[config.mk]
export PLATFORM = ihp-sg13g2
export DESIGN_NAME = maze_mem_arbiter
export DESIGN_NICKNAME = d
export VERILOG_FILES = /design/src/rtl/maze_mem_arbiter.sv
export SDC_FILE = /design/constraint.sdc
export NUM_CORES = 1
export LEC_CHECK = 0
export BUFFER_PORTS_ARGS = -buffer_cell sg13g2_buf_2
export CAP_MARGIN = 10
export CORE_AREA = 25 25 88 91
export DETAILED_ROUTE_END_ITERATION = 10
export DIE_AREA = 0 0 113 116
export HOLD_SLACK_MARGIN = 0.1
export PLACE_DENSITY = 0.51
export SYNTH_ARGS = -nofsm -noshare
export SYNTH_HDL_FRONTEND = slang
export SYNTH_SLANG_ARGS = --single-unit
export TNS_END_PERCENT = 10
[constraint.sdc]
create_clock -name clk -period 0.8 [get_ports clk]
set_clock_uncertainty 0.1 [all_clocks]
set_input_delay 0.08 -clock clk [delete_from_list [all_inputs] [get_ports clk]]
set_output_delay 0.08 -clock clk [all_outputs]
set_load 0.02 [all_outputs]
[src/rtl/maze_mem_arbiter.sv]
`default_nettype none
// ============================================================================
// Module   : maze_mem_arbiter
// Purpose  : Round-robin arbiter sharing the single-port maze bit memory
//            between the maze-solver controller and the external host port.
//            A solver lock holds off new host grants while a solve runs.
// Options  : ARB_TIMEOUT_EN - adds the sticky host-starvation detector.
// Revision : 1.0 - initial release
// ============================================================================
module maze_mem_arbiter #(
    parameter int AW      = 8,
    parameter int DW      = 1,
    parameter int TIMEOUT = 255
) (
    input  logic          clk,
    input  logic          rst,
    // solver port
    input  logic          sol_req,
    input  logic          sol_we,
    input  logic [AW-1:0] sol_addr,
    input  logic [DW-1:0] sol_wdata,
    input  logic          sol_lock,
    output logic          sol_gnt,
    output logic          sol_rvalid,
    output logic [DW-1:0] sol_rdata,
    // host port
    input  logic          host_req,
    input  logic          host_we,
    input  logic [AW-1:0] host_addr,
    input  logic [DW-1:0] host_wdata,
    output logic          host_gnt,
    output logic          host_rvalid,
    output logic [DW-1:0] host_rdata,
    // memory port
    output logic          mem_en,
    output logic          mem_we,
    output logic [AW-1:0] mem_addr,
    output logic [DW-1:0] mem_wdata,
    input  logic [DW-1:0] mem_rdata,
    // status
    output logic          host_timeout
);

    localparam logic [1:0] c_IDLE  = 2'd0;
    localparam logic [1:0] c_GNT_S = 2'd1;
    localparam logic [1:0] c_GNT_H = 2'd2;

    localparam logic c_LAST_HOST = 1'b0;
    localparam logic c_LAST_SOL  = 1'b1;

    logic [1:0] r_state;
    logic [1:0] w_state_next;
    logic       r_last;
    logic       w_host_elig;
    logic       r_sol_rvalid;
    logic       r_host_rvalid;

    // The lock only gates the host's eligibility for a fresh grant.
    assign w_host_elig = host_req & ~sol_lock;

    // State and round-robin history; history tracks whichever grant is entered.
    always_ff @(posedge clk) begin
        if (rst) begin
            r_state <= c_IDLE;
            r_last  <= c_LAST_HOST;
        end else begin
            r_state <= w_state_next;
            if (w_state_next == c_GNT_S) begin
                r_last <= c_LAST_SOL;
            end else if (w_state_next == c_GNT_H) begin
                r_last <= c_LAST_HOST;
            end
        end
    end

    // Next grant: the requester just served is skipped, ties go to the other one.
    always_comb begin
        w_state_next = c_IDLE;
        case (r_state)
            c_IDLE: begin
                if (sol_req && w_host_elig) begin
                    w_state_next = (r_last == c_LAST_SOL) ? c_GNT_H : c_GNT_S;
                end else if (sol_req) begin
                    w_state_next = c_GNT_S;
                end else if (w_host_elig) begin
                    w_state_next = c_GNT_H;
                end else begin
                    w_state_next = c_IDLE;
                end
            end
            c_GNT_S: w_state_next = w_host_elig ? c_GNT_H : c_IDLE;
            c_GNT_H: w_state_next = sol_req ? c_GNT_S : c_IDLE;
            default: w_state_next = c_IDLE;
        endcase
    end

    // Grant strobes and memory mux; the memory bus is quiet when nobody owns it.
    always_comb begin
        sol_gnt   = 1'b0;
        host_gnt  = 1'b0;
        mem_en    = 1'b0;
        mem_we    = 1'b0;
        mem_addr  = '0;
        mem_wdata = '0;
        case (r_state)
            c_GNT_S: begin
                sol_gnt   = 1'b1;
                mem_en    = 1'b1;
                mem_we    = sol_we;
                mem_addr  = sol_addr;
                mem_wdata = sol_wdata;
            end
            c_GNT_H: begin
                host_gnt  = 1'b1;
                mem_en    = 1'b1;
                mem_we    = host_we;
                mem_addr  = host_addr;
                mem_wdata = host_wdata;
            end
            default: begin
                sol_gnt  = 1'b0;
                host_gnt = 1'b0;
            end
        endcase
    end

    // Read-valid follows a granted read by one cycle, matching memory latency.
    always_ff @(posedge clk) begin
        if (rst) begin
            r_sol_rvalid  <= 1'b0;
            r_host_rvalid <= 1'b0;
        end else begin
            r_sol_rvalid  <= sol_gnt & ~sol_we;
            r_host_rvalid <= host_gnt & ~host_we;
        end
    end

    assign sol_rvalid  = r_sol_rvalid;
    assign host_rvalid = r_host_rvalid;
    assign sol_rdata   = r_sol_rvalid  ? mem_rdata : '0;
    assign host_rdata  = r_host_rvalid ? mem_rdata : '0;

`ifdef ARB_TIMEOUT_EN
    localparam logic [7:0] c_TIMEOUT = 8'(TIMEOUT);

    logic [7:0] r_host_wait;
    logic [7:0] w_host_wait_next;
    logic       r_host_timeout;

    // Count consecutive cycles the host waits unserved, saturating at 255.
    always_comb begin
        w_host_wait_next = 8'd0;
        if (host_req && !host_gnt) begin
            w_host_wait_next = (r_host_wait == 8'hFF) ? r_host_wait : r_host_wait + 8'd1;
        end
    end

    // Starvation flag is sticky until reset.
    always_ff @(posedge clk) begin
        if (rst) begin
            r_host_wait    <= 8'd0;
            r_host_timeout <= 1'b0;
        end else begin
            r_host_wait <= w_host_wait_next;
            if (w_host_wait_next >= c_TIMEOUT) begin
                r_host_timeout <= 1'b1;
            end
        end
    end

    assign host_timeout = r_host_timeout;
`else
    assign host_timeout = 1'b0;
`endif

endmodule
`default_nettype wire
[ihp-sg13g2_excerpts/config.mk]
# Some lines of ihp-sg13g2/config.mk
# The design's config.mk overrides what is set with ?=.
export DONT_USE_CELLS += \
sg13g2_lgcp_1 \
sg13g2_sighold \
sg13g2_slgcp_1 \
sg13g2_dfrbp_2
export MIN_ROUTING_LAYER    ?= Metal2
export MAX_ROUTING_LAYER    ?= Metal5
[ihp-sg13g2_excerpts/tech.lef]
# Some lines of ihp-sg13g2/lef/sg13g2_tech.lef
LAYER Metal2
  TYPE ROUTING ;
  DIRECTION VERTICAL ;
  PITCH 0.48 ;
  WIDTH 0.20 ;
END Metal2
LAYER Metal3
  TYPE ROUTING ;
  DIRECTION HORIZONTAL ;
  PITCH 0.42 ;
  WIDTH 0.20 ;
END Metal3
LAYER Metal4
  TYPE ROUTING ;
  DIRECTION VERTICAL ;
  PITCH 0.48 ;
  WIDTH 0.20 ;
END Metal4
LAYER Metal5
  TYPE ROUTING ;
  DIRECTION HORIZONTAL ;
  PITCH 0.42 ;
  WIDTH 0.20 ;
END Metal5
# Some lines of ihp-sg13g2/lef/sg13g2_stdcell.lef
SITE CoreSite
  CLASS CORE ;
  SIZE 0.48 BY 3.78 ;
END CoreSite
[ihp-sg13g2_excerpts/setRC.tcl]
# Some lines of ihp-sg13g2/setRC.tcl
# kohm/um and pF/um, for estimates until the routed wires are extracted.
set_layer_rc -layer Metal2 -resistance 2.53519E-03 -capacitance 1.69121E-04
set_layer_rc -layer Metal3 -resistance 1.54329E-03 -capacitance 1.82832E-04
set_layer_rc -layer Metal4 -resistance 6.31424E-04 -capacitance 1.66454E-04
set_layer_rc -layer Metal5 -resistance 6.84051E-04 -capacitance 8.57431E-05
set_wire_rc -signal -resistance 2.07259E-03 -capacitance 1.73072E-04
set_wire_rc -clock -resistance 2.48603E-03 -capacitance 1.44812E-04
[ihp-sg13g2_excerpts/cells.lib]
/* Parts of the Liberty data used for synthesis and timing (excerpt, values as in the source). It
   holds, for a selection of cell families, the type with the most total area after synthesis (run
   1). Some cells of the worst setup path after layout (run 1) are included. Delay tables are given
   for some arcs of that path, cut to the rows and columns near its slews and loads. Of an arc's
   conditions, only those that set its delay on the path are kept. Other cells, attributes and
   tables are omitted. */
/* ihp-sg13g2/lib/sg13g2_stdcell_typ_1p20V_25C.lib */
library (sg13g2_stdcell_typ_1p20V_25C) {
  delay_model : table_lookup;
  capacitive_load_unit (1,pf);
  leakage_power_unit : "1pW";
  time_unit : "1ns";
  voltage_unit : "1V";
  nom_temperature : 25;
  nom_voltage : 1.2;
  operating_conditions (sg13g2_stdcell_typ_1p20V_25C) {
    process : 1;
    temperature : 25;
    voltage : 1.2;
  }
  lu_table_template (TIMING_DELAY_7x7ds1) {
    variable_1 : input_net_transition;
    variable_2 : total_output_net_capacitance;
  }
  cell (sg13g2_a22oi_1) {
    area : 10.8486;
    cell_leakage_power : 138.865;
    pin (Y) {
      direction : "output";
      function : "!((A1*A2)+(B1*B2))";
      timing () {
        related_pin : "A2";
        timing_sense : negative_unate;
        timing_type : combinational;
        when : "(A1 * B1)";
        cell_fall (TIMING_DELAY_7x7ds1) {
          index_1 ("0.0186, 0.0966, 0.174");
          index_2 ("0.001, 0.0234");
          values ( \
            "0.0483823, 0.143352", \
            "0.0785711, 0.180684", \
            "0.0991092, 0.213344" \
          );
        }
      }
    }
    pin (A1) {
      direction : "input";
      capacitance : 0.00310361;
    }
    pin (A2) {
      direction : "input";
      capacitance : 0.00309569;
    }
    pin (B1) {
      direction : "input";
      capacitance : 0.00303787;
    }
    pin (B2) {
      direction : "input";
      capacitance : 0.00301539;
    }
  }
  cell (sg13g2_buf_2) {
    area : 9.072;
    pin (X) {
      direction : "output";
      function : "A";
      timing () {
        related_pin : "A";
        timing_sense : positive_unate;
        timing_type : combinational;
        cell_rise (TIMING_DELAY_7x7ds1) {
          index_1 ("0.0186, 0.0966");
          index_2 ("0.001, 0.0468");
          values ( \
            "0.0560683, 0.126202", \
            "0.0935084, 0.164723" \
          );
        }
      }
    }
    pin (A) {
      direction : "input";
      capacitance : 0.00261926;
    }
  }
  cell (sg13g2_buf_8) {
    area : 23.5872;
    cell_leakage_power : 692.69;
    pin (X) {
      direction : "output";
      function : "A";
      timing () {
        related_pin : "A";
        timing_sense : positive_unate;
        timing_type : combinational;
        cell_rise (TIMING_DELAY_7x7ds1) {
          index_1 ("0.0186, 0.0966");
          index_2 ("0.001, 0.1872");
          values ( \
            "0.0558704, 0.128711", \
            "0.0936785, 0.167695" \
          );
        }
      }
    }
    pin (A) {
      direction : "input";
      capacitance : 0.00856578;
    }
  }
  cell (sg13g2_dfrbpq_1) {
    area : 48.9888;
    cell_leakage_power : 510.516;
    pin (Q) {
      direction : "output";
      function : "IQ";
    }
    pin (CLK) {
      direction : "input";
      capacitance : 0.00276968;
    }
    pin (D) {
      direction : "input";
      capacitance : 0.00141962;
    }
    pin (RESET_B) {
      direction : "input";
      capacitance : 0.00508666;
    }
    ff (IQ,IQN) {
      clear : "RESET_B'";
      clocked_on : "CLK";
      next_state : "D";
    }
  }
  cell (sg13g2_dfrbpq_2) {
    area : 50.8032;
    pin (Q) {
      direction : "output";
      function : "IQ";
      timing () {
        related_pin : "CLK";
        timing_sense : non_unate;
        timing_type : rising_edge;
        cell_rise (TIMING_DELAY_7x7ds1) {
          index_1 ("0.0186, 0.0966, 0.174");
          index_2 ("0.001, 0.0468");
          values ( \
            "0.167479, 0.239245", \
            "0.205028, 0.276785", \
            "0.230715, 0.302456" \
          );
        }
      }
    }
    pin (CLK) {
      direction : "input";
      capacitance : 0.00277906;
    }
    pin (D) {
      direction : "input";
      capacitance : 0.00142328;
    }
    pin (RESET_B) {
      direction : "input";
      capacitance : 0.00513072;
    }
    ff (IQ,IQN) {
      clear : "RESET_B'";
      clocked_on : "CLK";
      next_state : "D";
    }
  }
  cell (sg13g2_inv_1) {
    area : 5.4432;
    cell_leakage_power : 63.0032;
    pin (Y) {
      direction : "output";
      function : "!(A)";
      timing () {
        related_pin : "A";
        timing_sense : negative_unate;
        timing_type : combinational;
        cell_rise (TIMING_DELAY_7x7ds1) {
          index_1 ("0.0186, 0.0966, 0.174");
          index_2 ("0.001, 0.0234");
          values ( \
            "0.0205647, 0.0848969", \
            "0.0398334, 0.127379", \
            "0.0494593, 0.16103" \
          );
        }
      }
    }
    pin (A) {
      direction : "input";
      capacitance : 0.00286745;
    }
  }
  cell (sg13g2_nor2b_2) {
    area : 12.7008;
    pin (Y) {
      direction : "output";
      function : "!(A+!B_N)";
      timing () {
        related_pin : "B_N";
        timing_sense : positive_unate;
        timing_type : combinational;
        cell_rise (TIMING_DELAY_7x7ds1) {
          index_1 ("0.0186, 0.0966, 0.174");
          index_2 ("0.001, 0.0468");
          values ( \
            "0.0785573, 0.213982", \
            "0.116584, 0.252127", \
            "0.14183, 0.278166" \
          );
        }
      }
    }
    pin (A) {
      direction : "input";
      capacitance : 0.00567165;
    }
    pin (B_N) {
      direction : "input";
      capacitance : 0.00268047;
    }
  }
  cell (sg13g2_nor3_1) {
    area : 9.072;
    cell_leakage_power : 95.0841;
    pin (Y) {
      direction : "output";
      function : "!(A+B+C)";
    }
    pin (A) {
      direction : "input";
      capacitance : 0.00301098;
    }
    pin (B) {
      direction : "input";
      capacitance : 0.00302226;
    }
    pin (C) {
      direction : "input";
      capacitance : 0.00289876;
    }
  }
}
Word-level counts from Yosys, hierarchy flattened. Index checks and enable logic that the tools add are counted.

Memory bits (writable): 0. Bits in read-only memories: 0. Output and inout port bits: 18. Memories: 0. Register bits: 5. Input port bits: 26. Bits in latches: 0.

Reduce and logical (&&, ||, !) cells: 4. Eq/ne operators: 4. Shift operators: 0. $lt $le $gt $ge: 0. Multiply operators: 0. Bitwise logic cells: 6. Divide/modulo/power cells: 0. Multiplexer cells: 16. $add $sub $neg: 0.

Operators with widths (number): 8-bit one-hot mux with 2 select lines (1); 1-bit 2-to-1 mux (8); 2-bit 2-to-1 mux (4); 2-bit one-hot mux with 3 select lines (1); 2-bit by 1-bit == test with 1-bit output (second input constant) (2); 2-bit == test (second input constant) (2); 1-bit one-hot mux with 2 select lines (2); 1-bit AND (3); 1-bit inverter (3); 2-bit zero test (1); 2-bit nonzero test (1); 2-bit OR reduction (1); 1-bit logical AND (1).

Longest topological paths before layout. Gate-level depths: netlist (run 1).

Depth after elaboration: 9. Depth in mapped cells: 4. Mapped depth without buffers: 3.

Least setup slack after synthesis (run 1). OpenSTA, ideal clock, no wires.

Path kind: reg-to-output. Start point: register r_state[0]. End point: output port mem_addr[0]. Buffers on the path: 1. Cell stages (with the launch flop): 5. Data arrival time: 0.571 ns. Path slack: 0.049 ns. Path through: dfrbpq_1 nor2b_2 buf_8 a22oi_1 inv_1.

Cells in the longest elaborated chain, start to end: 2.

RTL lines: from (decl) (line 51) `logic [1:0] r_state;`; from (signal assigned) (line 64) `r_state <= c_IDLE;`; from (signal assigned) (line 67) `r_state <= w_state_next;`; 2-bit == test / 2-bit by 1-bit == test with 1-bit output (equally long branches) (line 105) `case (r_state)`; 8-bit one-hot mux with 2 select lines (*) (line 105); to (decl) (line 37) `output logic [AW-1:0] mem_addr,`.

Mark *: on every way between the ends. The rest lies on a longest branch, timed or not.

Worst setup path after layout (run 1).
Start point: register r_state[0]. End point: output port mem_addr[6].

Same word-level chain as after synthesis.

The excerpt's cells in the synthesized netlist (run 1).
Instances and area: dfrbpq_1 (number 5, total area 244.9 um2); a22oi_1 (number 10, total area 108.5 um2); inv_1 (number 12, total area 65.3 um2); buf_8 (number 2, total area 47.2 um2); nor3_1 (number 5, total area 45.4 um2); nor2b_2 (number 2, total area 25.4 um2); other types (9) (number 12, total area 99.8 um2); all cells (number 48, total area 636.5 um2).

Slew, load and delay along the final worst setup path (run 1). Extracted parasitics: loads include the wires, and delays are computed at the effective capacitance, not at the whole load.

Path kind: reg-to-output. Launch clock arrival: 0.1438 ns.

Arc by arc: dfrbpq_2 (timing arc CLK to Q, edge in and out rise to rise, input wire delay 0.0000 ns, slew at the input 0.0382 ns, load 0.0144 pF, arc delay 0.1978 ns, arrival at the output 0.3416 ns); nor2b_2 (timing arc B_N to Y, edge in and out rise to rise, input wire delay 0.0001 ns, slew at the input 0.0424 ns, load 0.0163 pF, arc delay 0.1352 ns, arrival at the output 0.4769 ns); buf_2 (timing arc A to X, edge in and out rise to rise, input wire delay 0.0001 ns, slew at the input 0.0833 ns, load 0.0188 pF, arc delay 0.1147 ns, arrival at the output 0.5917 ns); a22oi_1 (timing arc A2 to Y, edge in and out rise to fall, input wire delay 0.0002 ns, slew at the input 0.0501 ns, load 0.0042 pF, arc delay 0.0744 ns, arrival at the output 0.6664 ns); inv_1 (timing arc A to Y, edge in and out fall to rise, input wire delay 0.0000 ns, slew at the input 0.0526 ns, load 0.0106 pF, arc delay 0.0608 ns, arrival at the output 0.7273 ns); buf_8 (timing arc A to X, edge in and out rise to rise, input wire delay 0.0001 ns, slew at the input 0.0552 ns, load 0.0267 pF, arc delay 0.0836 ns, arrival at the output 0.8110 ns).

Data arrival time: 0.8115 ns. Required time: 0.6200 ns. Path slack: -0.1915 ns.

==> summary.json, run 1 <==
{
  "slew_viol_final": {"value": 0},
  "grt_start_max_net_pins": {"value": 7},
  "sequential_cell_area": {"value": 249, "unit": "um2"},
  "routedWlPerCell": {"value": 25.2, "unit": "um"},
  "mostFrequentLayoutCell": {"value": "sg13g2_buf_2"},
  "clk_root_buffer_cell": {"value": "sg13g2_buf_2"},
  "chipHeight": {"value": 116, "unit": "um"},
  "drv_fanout": {"value": 0},
  "cts_inserted_buffers": {"value": 3},
  "floorplan.die_area": {"value": 13100, "unit": "um2"},
  "num_rows": {"value": 17},
  "tns": {"value": -1.92, "unit": "ns"},
  "worst_setup_hold_path_clk_slew": {"value": 0.04, "unit": "ns"},
  "internal_power": {"value": 0.000550, "unit": "W"},
  "total_number_of_tap_cells": {"value": 0},
  "worst_ep_required_time": {"value": 0.62, "unit": "ns"},
  "n_antenna_cell": {"value": 0},
  "area_used_by_multi_input_combinational_logic": {"value": 272, "unit": "um2"},
  "n_fill_cell": {"value": 289},
  "synthFlopType": {"value": "sg13g2_dfrbpq_1"},
  "top_metal_used": {"value": "Metal4"},
  "wl_metal3": {"value": 1.07, "unit": "mm"},
  "dpl_cell_area": {"value": 1050, "unit": "um2"},
  "violated_checks": {"value": "setup timing"},
  "routabilityCongestion": {"value": 0.550},
  "clk_latency": {"value": 0.14, "unit": "ns"},
  "sequential_to_total_area_share_from_yosys_stat": {"value": 38.5, "unit": "%"},
  "design_power_total": {"value": 0.000709, "unit": "W"},
  "crit_path_max_incr_delay": {"value": 0.20, "unit": "ns"},
  "firstDrtPassIters": {"value": 4},
  "power.sequential.fraction": {"value": 50.3, "unit": "%"},
  "synth.lib_cells_used.distinct": {"value": 15},
  "drive_above_1_share": {"value": 53.3, "unit": "%"},
  "vias_in_the_first_global_route": {"value": 447},
  "setup.worst_path.end_class": {"value": "primary output"},
  "wl": {"value": 2.70, "unit": "mm"},
  "detailedPlacementHpwl": {"value": 2.34, "unit": "mm"},
  "tritoncts": {"value": "done"},
  "area_growth_syn_to_layout": {"value": 105, "unit": "%"},
  "drt_first_iter_violations": {"value": 19},
  "worst_slew_margin": {"value": 96.4, "unit": "%"},
  "timing.final.setup_violations": {"value": 13},
  "mostFrequentLayoutCells": {"value": "41 x sg13g2_buf_2, 12 x sg13g2_inv_1, 10 x sg13g2_a22oi_1, 9 x sg13g2_buf_8, 5 x sg13g2_tiehi"},
  "setup_repair_after_global_routing_missed_its_margin": {"value": "yes"},
  "synth_area": {"value": 637, "unit": "um2"},
  "floorplan.io_pins": {"value": 44},
  "max_freq": {"value": 1.01, "unit": "GHz"},
  "leakage": {"value": 176, "unit": "nW"},
  "outcome": {"value": "finished, violations left"},
  "netlist_instances": {"value": 48},
  "cts.htree.levels": {"value": 1},
  "detailroute.wirelength.metal4": {"value": 8, "unit": "um"},
  "power.ir.vdd_worst": {"value": 2.30, "unit": "mV"},
  "route.detailed.drc": {"value": 0},
  "clk_path_buf_depth": {"value": 2},
  "worstPathArrival": {"value": 0.81, "unit": "ns"},
  "viasPerCell": {"value": 4.37},
  "cts-hold-fix-buffers": {"value": 4},
  "drv_cap": {"value": 0},
  "synth.avg_cell_area": {"value": 13.3, "unit": "um2"},
  "grt_use_total": {"value": 2.75, "unit": "%"},
  "cts_setup_buffers": {"value": 0},
  "initial_utilization": {"value": 15.9, "unit": "%"},
  "timing_worst_slew_pin_value": {"value": 0.0899, "unit": "ns"},
  "antenna_found_initial": {"value": 0},
  "floorplan.die.width": {"value": 113, "unit": "um"},
  "drtAntennaViolNets": {"value": 0},
  "cp_cell_sequence": {"value": "nor2b_2, buf_2, a22oi_1, inv_1, buf_8"},
  "timing_worst_setup_path_type": {"value": "reg2out"},
  "pwr_density_cell": {"value": 542, "unit": "nW/um2"},
  "postSynthRegisterBits": {"value": 5},
  "power.switching_fraction": {"value": 22.4, "unit": "%"},
  "critPathTopFamily": {"value": "buffers and inverters"},
  "worstPathBufferInverterCount": {"value": 3},
  "clock_power_share": {"value": 20.0, "unit": "%"},
  "yosys_warnings": {"value": 1},
  "postLayoutCellArea": {"value": 1310, "unit": "um2"},
  "min_period_over_period": {"value": 124, "unit": "%"},
  "post-route-min-period": {"value": 0.992, "unit": "ns"},
  "buffer_ports.inserted": {"value": 42},
  "dr_total_vias": {"value": 468},
  "power.share.combinational": {"value": 29.7, "unit": "%"},
  "power.switching": {"value": 0.000159, "unit": "W"},
  "final_hold_viol_count": {"value": 0},
  "detail_route.wirelength.metal2": {"value": 1.62, "unit": "mm"},
  "worstPathMaxFanout": {"value": 4},
  "timing.hold.worst.class": {"value": "in2reg"},
  "nNetsFinal": {"value": 134},
  "layout_setup_ws": {"value": -0.192, "unit": "ns"},
  "clk_sinks": {"value": 5},
  "cp-start-kind": {"value": "flop"},
  "grt_pass1_wl": {"value": 3.52, "unit": "mm"},
  "globalRouteOverflowTotal": {"value": 0},
  "slowest_stage": {"value": "sg13g2_dfrbpq_2"},
  "standard_cell_core_area": {"value": 4010, "unit": "um2"}
}
-- worst paths after layout --
kind | startpoint | endpoint | slack, ns | depth (start not counted)
setup / recovery | r_state[0] | mem_addr[6] | -0.19 | 5
hold / removal | sol_lock | r_state[1] | 0.02 | 4
setup reg to reg | r_state[0] | r_last | 0.02 | 4
hold reg to reg | r_last | r_state[1] | 0.22 | 2
-- flip-flops by register name, summed over array words and instances (netlist names) --
register / count
r_state: 2
r_last: 1
sol_rvalid: 1
host_rvalid: 1
-- cell families after synthesis --
| kind of cell | synth area share [%] |
|---|---|
| simple gates | 23.4 |
| buf+inv | 18.8 |
| compound gates | 17.0 |
| flops | 38.5 |
| other cells | 2.28 |
-- synthesized netlist by cell type (2+ instances only) --
library cell | count | share of area (%)
sg13g2_a22oi_1 | 10 | 17
sg13g2_and2_1 | 2 | 2.9
sg13g2_buf_8 | 2 | 7.4
sg13g2_dfrbpq_1 | 5 | 38
sg13g2_inv_1 | 12 | 10
sg13g2_nand2_1 | 2 | 2.3
sg13g2_nor2_1 | 2 | 2.3
sg13g2_nor2b_2 | 2 | 4.0
sg13g2_nor3_1 | 5 | 7.1
-- per-stage QoR --
step	hold WS [ns]	cells	utilization (%)	worst slack, ns
after global placement	0.109	99	26.3	-0.0277
after floorplan	0.0379	52	-	0.0490
after CTS	0.0160	107	30.5	-0.195
final	0.0239	107	32.6	-0.192
after global routing	0.0225	107	32.6	-0.258
after detailed placement	0.110	99	26.3	-0.0400
-- final cells by class --
type | count | area share, %
flip-flops and latches | 5 | 19.0
multi-input cells | 26 | 20.8
clock buffers | 3 | 2.08
repair buffers | 54 | 49.2
tie cells | 6 | 3.33
inverters | 12 | 5.13
clock inverters | 1 | 0.416
-- tightest hold or removal path: stages --
cell            delay [ns]
sg13g2_buf_2          0.05
sg13g2_nor2_1         0.04
sg13g2_nand2_1        0.04
sg13g2_nor3_1         0.03
-- power by group through the flow --
| stage | sequential, W | combinational, W | clock (W) |
|---|---|---|---|
| after floorplan | 0.000359 | 0.0000766 | 0 |
| after global placement | 0.000358 | 0.000154 | 0 |
| after detailed placement | 0.000359 | 0.000158 | 0 |
| after CTS | 0.000356 | 0.000186 | 0.000146 |
| after global routing | 0.000357 | 0.000226 | 0.000158 |
| final | 0.000357 | 0.000211 | 0.000142 |
-- repair_timing --
item | in CTS | in global routing
resized for setup | 10 | 7
setup endpoints to repair | 13 | 16
endpoints found under the hold margin | 5 | 2
pin swaps | 0 | 3
-- per-layer routing --
metal	up-vias	track usage, %
Metal1	269	-
Metal2	193	7.00
Metal3	6	4.26
Metal4	0	0
Metal5	-	0
(Power assumes the default switching activity.)
==> run 2: changes to the inputs <==
==> constraint.sdc (replaced) <==
create_clock -name clk -period 0.8 [get_ports clk]
set_clock_uncertainty 0.1 [all_clocks]
set_input_delay 0 -clock clk [delete_from_list [all_inputs] [get_ports clk]]
set_output_delay 0 -clock clk [all_outputs]
set_load 0.02 [all_outputs]
==> run 2 against run 1 <==
  * Critical path depth stayed put
  * Critical path type unchanged
  * Non-clock buffer count is 2 higher
  * Global-route usage hardly changed
  * Clock power hardly changed
  * Die area stayed put
  * Combinational power is 2% lower
  * Power is 1.0% lower
  * Register-to-register slack hardly changed
  * Sequential cell count stayed put
  * The flow still finishes with violations (setup timing)
  * Fmax is 10% higher
  * Worst setup slack better by 0.093 ns
  * Wire length is 4.6% lower
  * Largest power group unchanged
==> summary.json, run 2 (same netlist as run 1, synthesis figures left out) <==
{
  "detailedPlacementHpwl": {"value": 2.25, "unit": "mm", "change": "was 2.34 mm"},
  "clk_path_buf_depth": {"value": 2, "change": "unchanged"},
  "slew_viol_final": {"value": 0, "change": "unchanged"},
  "clk_root_buffer_cell": {"value": "sg13g2_buf_2", "change": "unchanged"},
  "tritoncts": {"value": "done", "change": "unchanged"},
  "timing.critical_path.to": {"value": "mem_addr[2]", "change": "was mem_addr[6]"},
  "timing_worst_setup_path_type": {"value": "reg2out", "change": "unchanged"},
  "detail_route.wirelength.metal2": {"value": 1.49, "unit": "mm", "change": "was 1.62 mm"},
  "wl": {"value": 2.57, "unit": "mm", "change": "was 2.70 mm"},
  "vias_in_the_first_global_route": {"value": 494, "change": "was 447"},
  "setup_repair_after_global_routing_missed_its_margin": {"value": "yes", "change": "unchanged"},
  "antenna_found_initial": {"value": 0, "change": "unchanged"},
  "nNetsFinal": {"value": 136, "change": "was 134"},
  "clk_latency": {"value": 0.14, "unit": "ns", "change": "about the same"},
  "top_metal_used": {"value": "Metal4", "change": "unchanged"},
  "max_freq": {"value": 1.11, "unit": "GHz", "change": "was 1.01 GHz"},
  "destination_of_the_worst_register_to_register_timing_path": {"value": "sol_rvalid", "change": "was r_last"},
  "route.detailed.drc": {"value": 0, "change": "unchanged"},
  "viasPerCell": {"value": 4.32, "change": "was 4.37"},
  "cts_inserted_buffers": {"value": 3, "change": "unchanged"},
  "detailedPlace.worstSlack": {"value": 0.00993, "unit": "ns", "change": "was -0.0400 ns"},
  "ff_to_ff_setup_slack": {"value": 0.02, "unit": "ns", "change": "about the same"},
  "total_number_of_tap_cells": {"value": 0, "change": "unchanged"},
  "worstPathMaxFanout": {"value": 4, "change": "unchanged"},
  "worst-r2r-cell-count": {"value": 4, "change": "unchanged"},
  "routedWlPerCell": {"value": 23.6, "unit": "um", "change": "was 25.2 um"},
  "grt_use_total": {"value": 2.70, "unit": "%", "change": "was 2.75%"},
  "post-route-min-period": {"value": 0.899, "unit": "ns", "change": "was 0.992 ns"},
  "worst_setup_hold_path_clk_slew": {"value": 0.04, "unit": "ns", "change": "about the same"},
  "floorplan.io_pins": {"value": 44, "change": "unchanged"},
  "pwr_density_cell": {"value": 534, "unit": "nW/um2", "change": "was 542 nW/um2"},
  "violated_checks": {"value": "setup timing", "change": "unchanged"},
  "final_hold_viol_count": {"value": 0, "change": "unchanged"},
  "mostFrequentLayoutCell": {"value": "sg13g2_buf_2", "change": "unchanged"},
  "worstPathArrival": {"value": 0.80, "unit": "ns", "change": "was 0.81 ns"},
  "launching_instance_or_port_of_the_critical_path": {"value": "r_state[0]", "change": "unchanged"},
  "initial_utilization": {"value": 15.9, "unit": "%", "change": "unchanged"},
  "drtAntennaViolNets": {"value": 0, "change": "unchanged"},
  "drt_first_iter_violations": {"value": 11, "change": "was 19"},
  "chipHeight": {"value": 116, "unit": "um", "change": "unchanged"},
  "worstReg2RegStart": {"value": "r_state[0]", "change": "unchanged"},
  "routabilityCongestion": {"value": 0.555, "change": "was 0.550"},
  "outcome": {"value": "finished, violations left", "change": "unchanged"},
  "grt_pass1_wl": {"value": 3.57, "unit": "mm", "change": "was 3.52 mm"},
  "largest_register": {"value": "r_state", "change": "unchanged"},
  "floorplan.die.width": {"value": 113, "unit": "um", "change": "unchanged"},
  "drv_fanout": {"value": 0, "change": "unchanged"},
  "leakage": {"value": 178, "unit": "nW", "change": "was 176 nW"},
  "setup.worst_path.end_class": {"value": "primary output", "change": "unchanged"},
  "grt_start_max_net_pins": {"value": 7, "change": "unchanged"},
  "cp-start-kind": {"value": "flop", "change": "unchanged"},
  "largest_register_ffs": {"value": 2, "change": "unchanged"},
  "timing.final.setup_violations": {"value": 11, "change": "was 13"},
  "clk_sinks": {"value": 5, "change": "unchanged"},
  "detailroute.wirelength.metal4": {"value": 14, "unit": "um", "change": "was 8 um"},
  "dpl_cell_area": {"value": 1030, "unit": "um2", "change": "was 1050 um2"},
  "worst_ep_required_time": {"value": 0.70, "unit": "ns", "change": "was 0.62 ns"},
  "postLayoutCellArea": {"value": 1310, "unit": "um2", "change": "about the same"},
  "min_period_over_period": {"value": 112, "unit": "%", "change": "was 124%"},
  "n_antenna_cell": {"value": 0, "change": "unchanged"},
  "finalCoreUtilization": {"value": 32.8, "unit": "%", "change": "was 32.6%"},
  "standard_cell_core_area": {"value": 4010, "unit": "um2", "change": "unchanged"},
  "worst_slew_margin": {"value": 96.3, "unit": "%", "change": "was 96.4%"},
  "timing_worst_slew_pin_value": {"value": 0.0930, "unit": "ns", "change": "was 0.0899 ns"},
  "dr_total_vias": {"value": 471, "change": "was 468"},
  "globalRouteOverflowTotal": {"value": 0, "change": "unchanged"},
  "num_rows": {"value": 17, "change": "unchanged"},
  "drv_cap": {"value": 0, "change": "unchanged"},
  "buffer_ports.inserted": {"value": 42, "change": "unchanged"},
  "layout_setup_ws": {"value": -0.0988, "unit": "ns", "change": "was -0.192 ns"},
  "floorplan.die_area": {"value": 13100, "unit": "um2", "change": "unchanged"},
  "drive_above_1_share": {"value": 53.2, "unit": "%", "change": "was 53.3%"},
  "wl_metal3": {"value": 1.06, "unit": "mm", "change": "was 1.07 mm"},
  "timing.hold.worst.class": {"value": "in2out", "change": "was in2reg"},
  "firstDrtPassIters": {"value": 4, "change": "unchanged"},
  "mostFrequentLayoutCells": {"value": "43 x sg13g2_buf_2, 12 x sg13g2_inv_1, 10 x sg13g2_a22oi_1, 7 x sg13g2_buf_8, 6 x sg13g2_dlygate4sd3_1", "change": "was 41 x sg13g2_buf_2, 12 x sg13g2_inv_1, 10 x sg13g2_a22oi_1, 9 x sg13g2_buf_8, 5 x sg13g2_tiehi"},
  "area_growth_syn_to_layout": {"value": 106, "unit": "%", "change": "was 105%"},
  "cts.htree.levels": {"value": 1, "change": "unchanged"},
  "power.ir.vdd_worst": {"value": 3.75, "unit": "mV", "change": "was 2.30 mV"}
}
## run 2: how the worst min path moves through the flow
stage                  end  slack [ns]  depth (start not counted)          from
2_1_floorplan  host_rvalid       -0.04                          1       host_we
3_3_place_gp    sol_rvalid        0.03                          2        sol_we
3_5_place_dp   host_rvalid        0.04                          2       host_we
4_1_cts        mem_addr[6]        0.12                          4  host_addr[6]
5_1_grt        mem_addr[3]        0.13                          4  host_addr[3]
6_report        host_rdata        0.12                          3     mem_rdata
## run 2: where the power goes
part	internal [W]	switching, W	total, W
logic	0.000119	0.0000873	0.000206
clock network	0.0000772	0.0000617	0.000139
registers	0.000352	0.00000450	0.000356
## run 2: metal layers
metal,up-vias,GRT usage (%)
Metal1,273,-
Metal2,192,6.68
Metal3,6,4.34
Metal4,0,0
Metal5,-,0
## run 2: timing repair
item                                    4_1_cts  5_1_grt
hold buffers                                  6        0
resized for setup                             7       10
endpoints found under the setup margin       13       16
pin swaps                                     1        3
hold endpoints to repair                      5        0
setup buffers                                 4        0
## run 2: area by class of cell
class,count,area [um2]
fillers,281,2700
repair buffers,56,648
multi-input cells,26,274
flip-flops and latches,5,249
inverters,12,67.1
tie cells,6,43.5
clock buffers,3,27.2
clock inverters,1,5.44
## run 2: critical path, stage by stage (launching register included)
cell	delay, ns
sg13g2_dfrbpq_2	0.20
sg13g2_nor2b_2	0.13
sg13g2_buf_2	0.11
sg13g2_a22oi_1	0.07
sg13g2_inv_1	0.06
sg13g2_buf_8	0.08
## run 2: stage by stage
| stage | power [W] | hold WS (ns) | setup TNS (ns) | std cells |
|---|---|---|---|---|
| 2_1_floorplan | 0.000435 | -0.0421 | 0 | 52 |
| 3_3_place_gp | 0.000510 | 0.0331 | 0 | 95 |
| 3_5_place_dp | 0.000511 | 0.0355 | 0 | 95 |
| 4_1_cts | 0.000689 | 0.124 | -0.975 | 109 |
| 5_1_grt | 0.000740 | 0.131 | -1.80 | 109 |
| 6_report | 0.000701 | 0.120 | -0.874 | 109 |
==> run 3: changes to the inputs <==
- CTS_BUF_LIST: not set -> sg13g2_buf_8
==> run 3 against run 2 <==
  * Sequential cell count is the same
  * Combinational power down 2%
  * Worst setup slack better by 0.0064 ns
  * First-iteration DRC count rose to 3.0 times the previous value
  * Critical endpoint is now mem_we
  * Non-clock buffer count is 1 higher
  * Clock power grew to 2.6 times the previous value
  * Via count grew 5.5%
  * Die area unchanged
  * Sequential share of layout area fell by 0.23 points
  * The run still ends with setup timing unresolved
  * Hold slack barely moved
  * Utilization rose by 0.41 points
==> summary.json, run 3 (same netlist as run 1, synthesis figures left out) <==
{
  "tritoncts": {"value": "done", "change": "unchanged"},
  "grt_use_total": {"value": 2.83, "unit": "%", "change": "was 2.70%"},
  "area_growth_syn_to_layout": {"value": 109, "unit": "%", "change": "was 106%"},
  "clk_root_buffer_cell": {"value": "sg13g2_buf_8", "change": "was sg13g2_buf_2"},
  "layout_setup_ws": {"value": -0.0924, "unit": "ns", "change": "was -0.0988 ns"},
  "clk_latency": {"value": 0.12, "unit": "ns", "change": "was 0.14 ns"},
  "power.switching": {"value": 0.000181, "unit": "W", "change": "was 0.000154 W"},
  "viasPerCell": {"value": 4.52, "change": "was 4.32"},
  "floorplan.die.width": {"value": 113, "unit": "um", "change": "unchanged"},
  "vias_in_the_first_global_route": {"value": 496, "change": "was 494"},
  "routedWlPerCell": {"value": 24.8, "unit": "um", "change": "was 23.6 um"},
  "dr_total_vias": {"value": 497, "change": "was 471"},
  "drt_first_iter_violations": {"value": 33, "change": "was 11"},
  "initial_utilization": {"value": 15.9, "unit": "%", "change": "unchanged"},
  "design_power_total": {"value": 0.000925, "unit": "W", "change": "was 0.000701 W"},
  "floorplan.die_area": {"value": 13100, "unit": "um2", "change": "unchanged"},
  "clk_sinks": {"value": 5, "change": "unchanged"},
  "violated_checks": {"value": "setup timing", "change": "unchanged"},
  "worst_ep_required_time": {"value": 0.70, "unit": "ns", "change": "about the same"},
  "worst_slew_margin": {"value": 96.0, "unit": "%", "change": "was 96.3%"},
  "timing_worst_setup_path_type": {"value": "reg2out", "change": "unchanged"},
  "detailedPlacementHpwl": {"value": 2.25, "unit": "mm", "change": "unchanged"},
  "n_antenna_cell": {"value": 0, "change": "unchanged"},
  "worstHoldEndpoint": {"value": "host_rdata", "change": "unchanged"},
  "globalRouteOverflowTotal": {"value": 0, "change": "unchanged"},
  "floorplan.io_pins": {"value": 44, "change": "unchanged"},
  "antenna_found_initial": {"value": 0, "change": "unchanged"},
  "standard_cell_core_area": {"value": 4010, "unit": "um2", "change": "unchanged"},
  "worstPathArrival": {"value": 0.79, "unit": "ns", "change": "was 0.80 ns"},
  "setup_repair_after_global_routing_missed_its_margin": {"value": "yes", "change": "unchanged"},
  "power.share.combinational": {"value": 21.7, "unit": "%", "change": "was 29.4%"},
  "max_freq": {"value": 1.12, "unit": "GHz", "change": "was 1.11 GHz"},
  "largest_register_ffs": {"value": 2, "change": "unchanged"},
  "timing_worst_slew_pin_value": {"value": 0.100, "unit": "ns", "change": "was 0.0930 ns"},
  "firstDrtPassIters": {"value": 2, "change": "was 4"},
  "buffer_ports.inserted": {"value": 42, "change": "unchanged"},
  "nNetsFinal": {"value": 137, "change": "was 136"},
  "final_hold_viol_count": {"value": 0, "change": "unchanged"},
  "slew_viol_final": {"value": 0, "change": "unchanged"},
  "number_of_cells_traversed_by_the_worst_hold_path": {"value": 3, "change": "unchanged"},
  "outcome": {"value": "finished, violations left", "change": "unchanged"},
  "clk_path_buf_depth": {"value": 2, "change": "unchanged"},
  "setup.worst_path.end_class": {"value": "primary output", "change": "unchanged"},
  "finalCoreUtilization": {"value": 33.2, "unit": "%", "change": "was 32.8%"},
  "power.sequential.fraction": {"value": 38.7, "unit": "%", "change": "was 50.8%"},
  "mostFrequentLayoutCells": {"value": "42 x sg13g2_buf_2, 12 x sg13g2_inv_1, 10 x sg13g2_a22oi_1, 8 x sg13g2_buf_8, 6 x sg13g2_dlygate4sd3_1", "change": "was 43 x sg13g2_buf_2, 12 x sg13g2_inv_1, 10 x sg13g2_a22oi_1, 7 x sg13g2_buf_8, 6 x sg13g2_dlygate4sd3_1"},
  "grt_pass1_wl": {"value": 3.64, "unit": "mm", "change": "was 3.57 mm"},
  "worst_setup_hold_path_clk_slew": {"value": 0.02, "unit": "ns", "change": "was 0.04 ns"},
  "routabilityCongestion": {"value": 0.555, "change": "unchanged"},
  "timing.hold.worst.start": {"value": "mem_rdata", "change": "unchanged"},
  "clock_power_share": {"value": 39.6, "unit": "%", "change": "was 19.8%"},
  "num_rows": {"value": 17, "change": "unchanged"},
  "route.detailed.drc": {"value": 0, "change": "unchanged"},
  "post-route-min-period": {"value": 0.892, "unit": "ns", "change": "was 0.899 ns"},
  "cts.htree.levels": {"value": 1, "change": "unchanged"},
  "worstPathMaxFanout": {"value": 3, "change": "was 4"},
  "ff_to_ff_setup_slack": {"value": 0.02, "unit": "ns", "change": "about the same"},
  "min_period_over_period": {"value": 112, "unit": "%", "change": "about the same"},
  "leakage": {"value": 176, "unit": "nW", "change": "was 178 nW"},
  "mostFrequentLayoutCell": {"value": "sg13g2_buf_2", "change": "unchanged"},
  "largest_register": {"value": "r_state", "change": "unchanged"},
  "grt_start_max_net_pins": {"value": 7, "change": "unchanged"},
  "pwr_density_cell": {"value": 696, "unit": "nW/um2", "change": "was 534 nW/um2"},
  "power.switching_fraction": {"value": 19.6, "unit": "%", "change": "was 21.9%"},
  "drv_cap": {"value": 0, "change": "unchanged"},
  "timing.hold.worst.class": {"value": "in2out", "change": "unchanged"},
  "dpl_cell_area": {"value": 1030, "unit": "um2", "change": "unchanged"},
  "power.ir.vdd_worst": {"value": 7.64, "unit": "mV", "change": "was 3.75 mV"},
  "worstReg2RegStart": {"value": "r_state[0]", "change": "unchanged"},
  "internal_power": {"value": 0.000744, "unit": "W", "change": "was 0.000548 W"},
  "drv_fanout": {"value": 0, "change": "unchanged"},
  "drtAntennaViolNets": {"value": 0, "change": "unchanged"},
  "total_number_of_tap_cells": {"value": 0, "change": "unchanged"},
  "cts_inserted_buffers": {"value": 3, "change": "unchanged"},
  "cp-start-kind": {"value": "flop", "change": "unchanged"},
  "postLayoutCellArea": {"value": 1330, "unit": "um2", "change": "was 1310 um2"},
  "chipHeight": {"value": 116, "unit": "um", "change": "unchanged"},
  "worst-r2r-cell-count": {"value": 4, "change": "unchanged"},
  "wl": {"value": 2.73, "unit": "mm", "change": "was 2.57 mm"},
  "destination_of_the_worst_register_to_register_timing_path": {"value": "sol_rvalid", "change": "unchanged"},
  "timing.final.setup_violations": {"value": 11, "change": "unchanged"},
  "drive_above_1_share": {"value": 51.8, "unit": "%", "change": "was 53.2%"}
}
==> run 3: cell types whose count changed in the layout (fill, tap and decap cells not counted) <==
| cell | change |
|---|---|
| sg13g2_buf_1 | +1 |
| sg13g2_buf_2 | -1 |
| sg13g2_buf_8 | +1 |
| sg13g2_nand2b_2 | -1 |
| sg13g2_nand2b_1 | +1 |
==> run 3: final cells by class <==
class	count	area, um2
flip-flops and latches	5	249
clock inverters	1	5.44
fillers	288	2680
repair buffers	57	626
multi-input cells	26	269
tie cells	6	43.5
inverters	12	67.1
clock buffers	3	70.8
==> run 3: power groups by stage <==
stage	Combinational (W)	Sequential (W)	Clock, W
finish	0.000201	0.000358	0.000367
global route	0.000217	0.000359	0.000391
global placement	0.000151	0.000358	0
CTS	0.000187	0.000358	0.000374
detailed placement	0.000152	0.000359	0
floorplan	0.0000766	0.000359	0
==> run 3: critical path, stage by stage (launching register included) <==
cell and delay (ns):
sg13g2_dfrbpq_2 0.18, sg13g2_buf_1 0.07, sg13g2_nor2b_2 0.09, sg13g2_buf_2 0.11
sg13g2_a22oi_1 0.07, sg13g2_inv_1 0.05, sg13g2_buf_2 0.10
==> run 3: repair_timing <==
action	4_1_cts	5_1_grt
endpoints found under the hold margin	5	0
setup buffers	4	1
setup endpoints to repair	12	17
gates resized for setup	7	6
hold buffers	6	0
pin swaps	1	3
==> run 3: worst max path at each step <==
stage,from,to,slack [ns]
after global routing,r_state[0],mem_addr[2],-0.16
after floorplan,r_state[0],mem_addr[0],0.13
after detailed placement,r_state[0],mem_wdata,0.01
final,r_state[0],mem_we,-0.09
after CTS,r_state[1],mem_addr[2],-0.08
after global placement,r_state[1],mem_addr[6],0.02
==> run 3: per-layer routing <==
layer	share of wire (%)	wire length [um]	global-route usage, %
Metal2	59	1610	7.24
Metal5	0	0	0
Metal3	39	1070	4.34
Metal4	1.9	53	0
==> run 3: stage by stage <==
stage,hold slack (ns),setup WS (ns),cells,setup TNS [ns]
2_1_floorplan,-0.0421,0.129,52,0
3_3_place_gp,0.0331,0.0216,95,0
3_5_place_dp,0.0355,0.00993,95,0
4_1_cts,0.124,-0.0769,109,-0.636
5_1_grt,0.131,-0.155,110,-1.44
6_report,0.119,-0.0924,110,-0.714
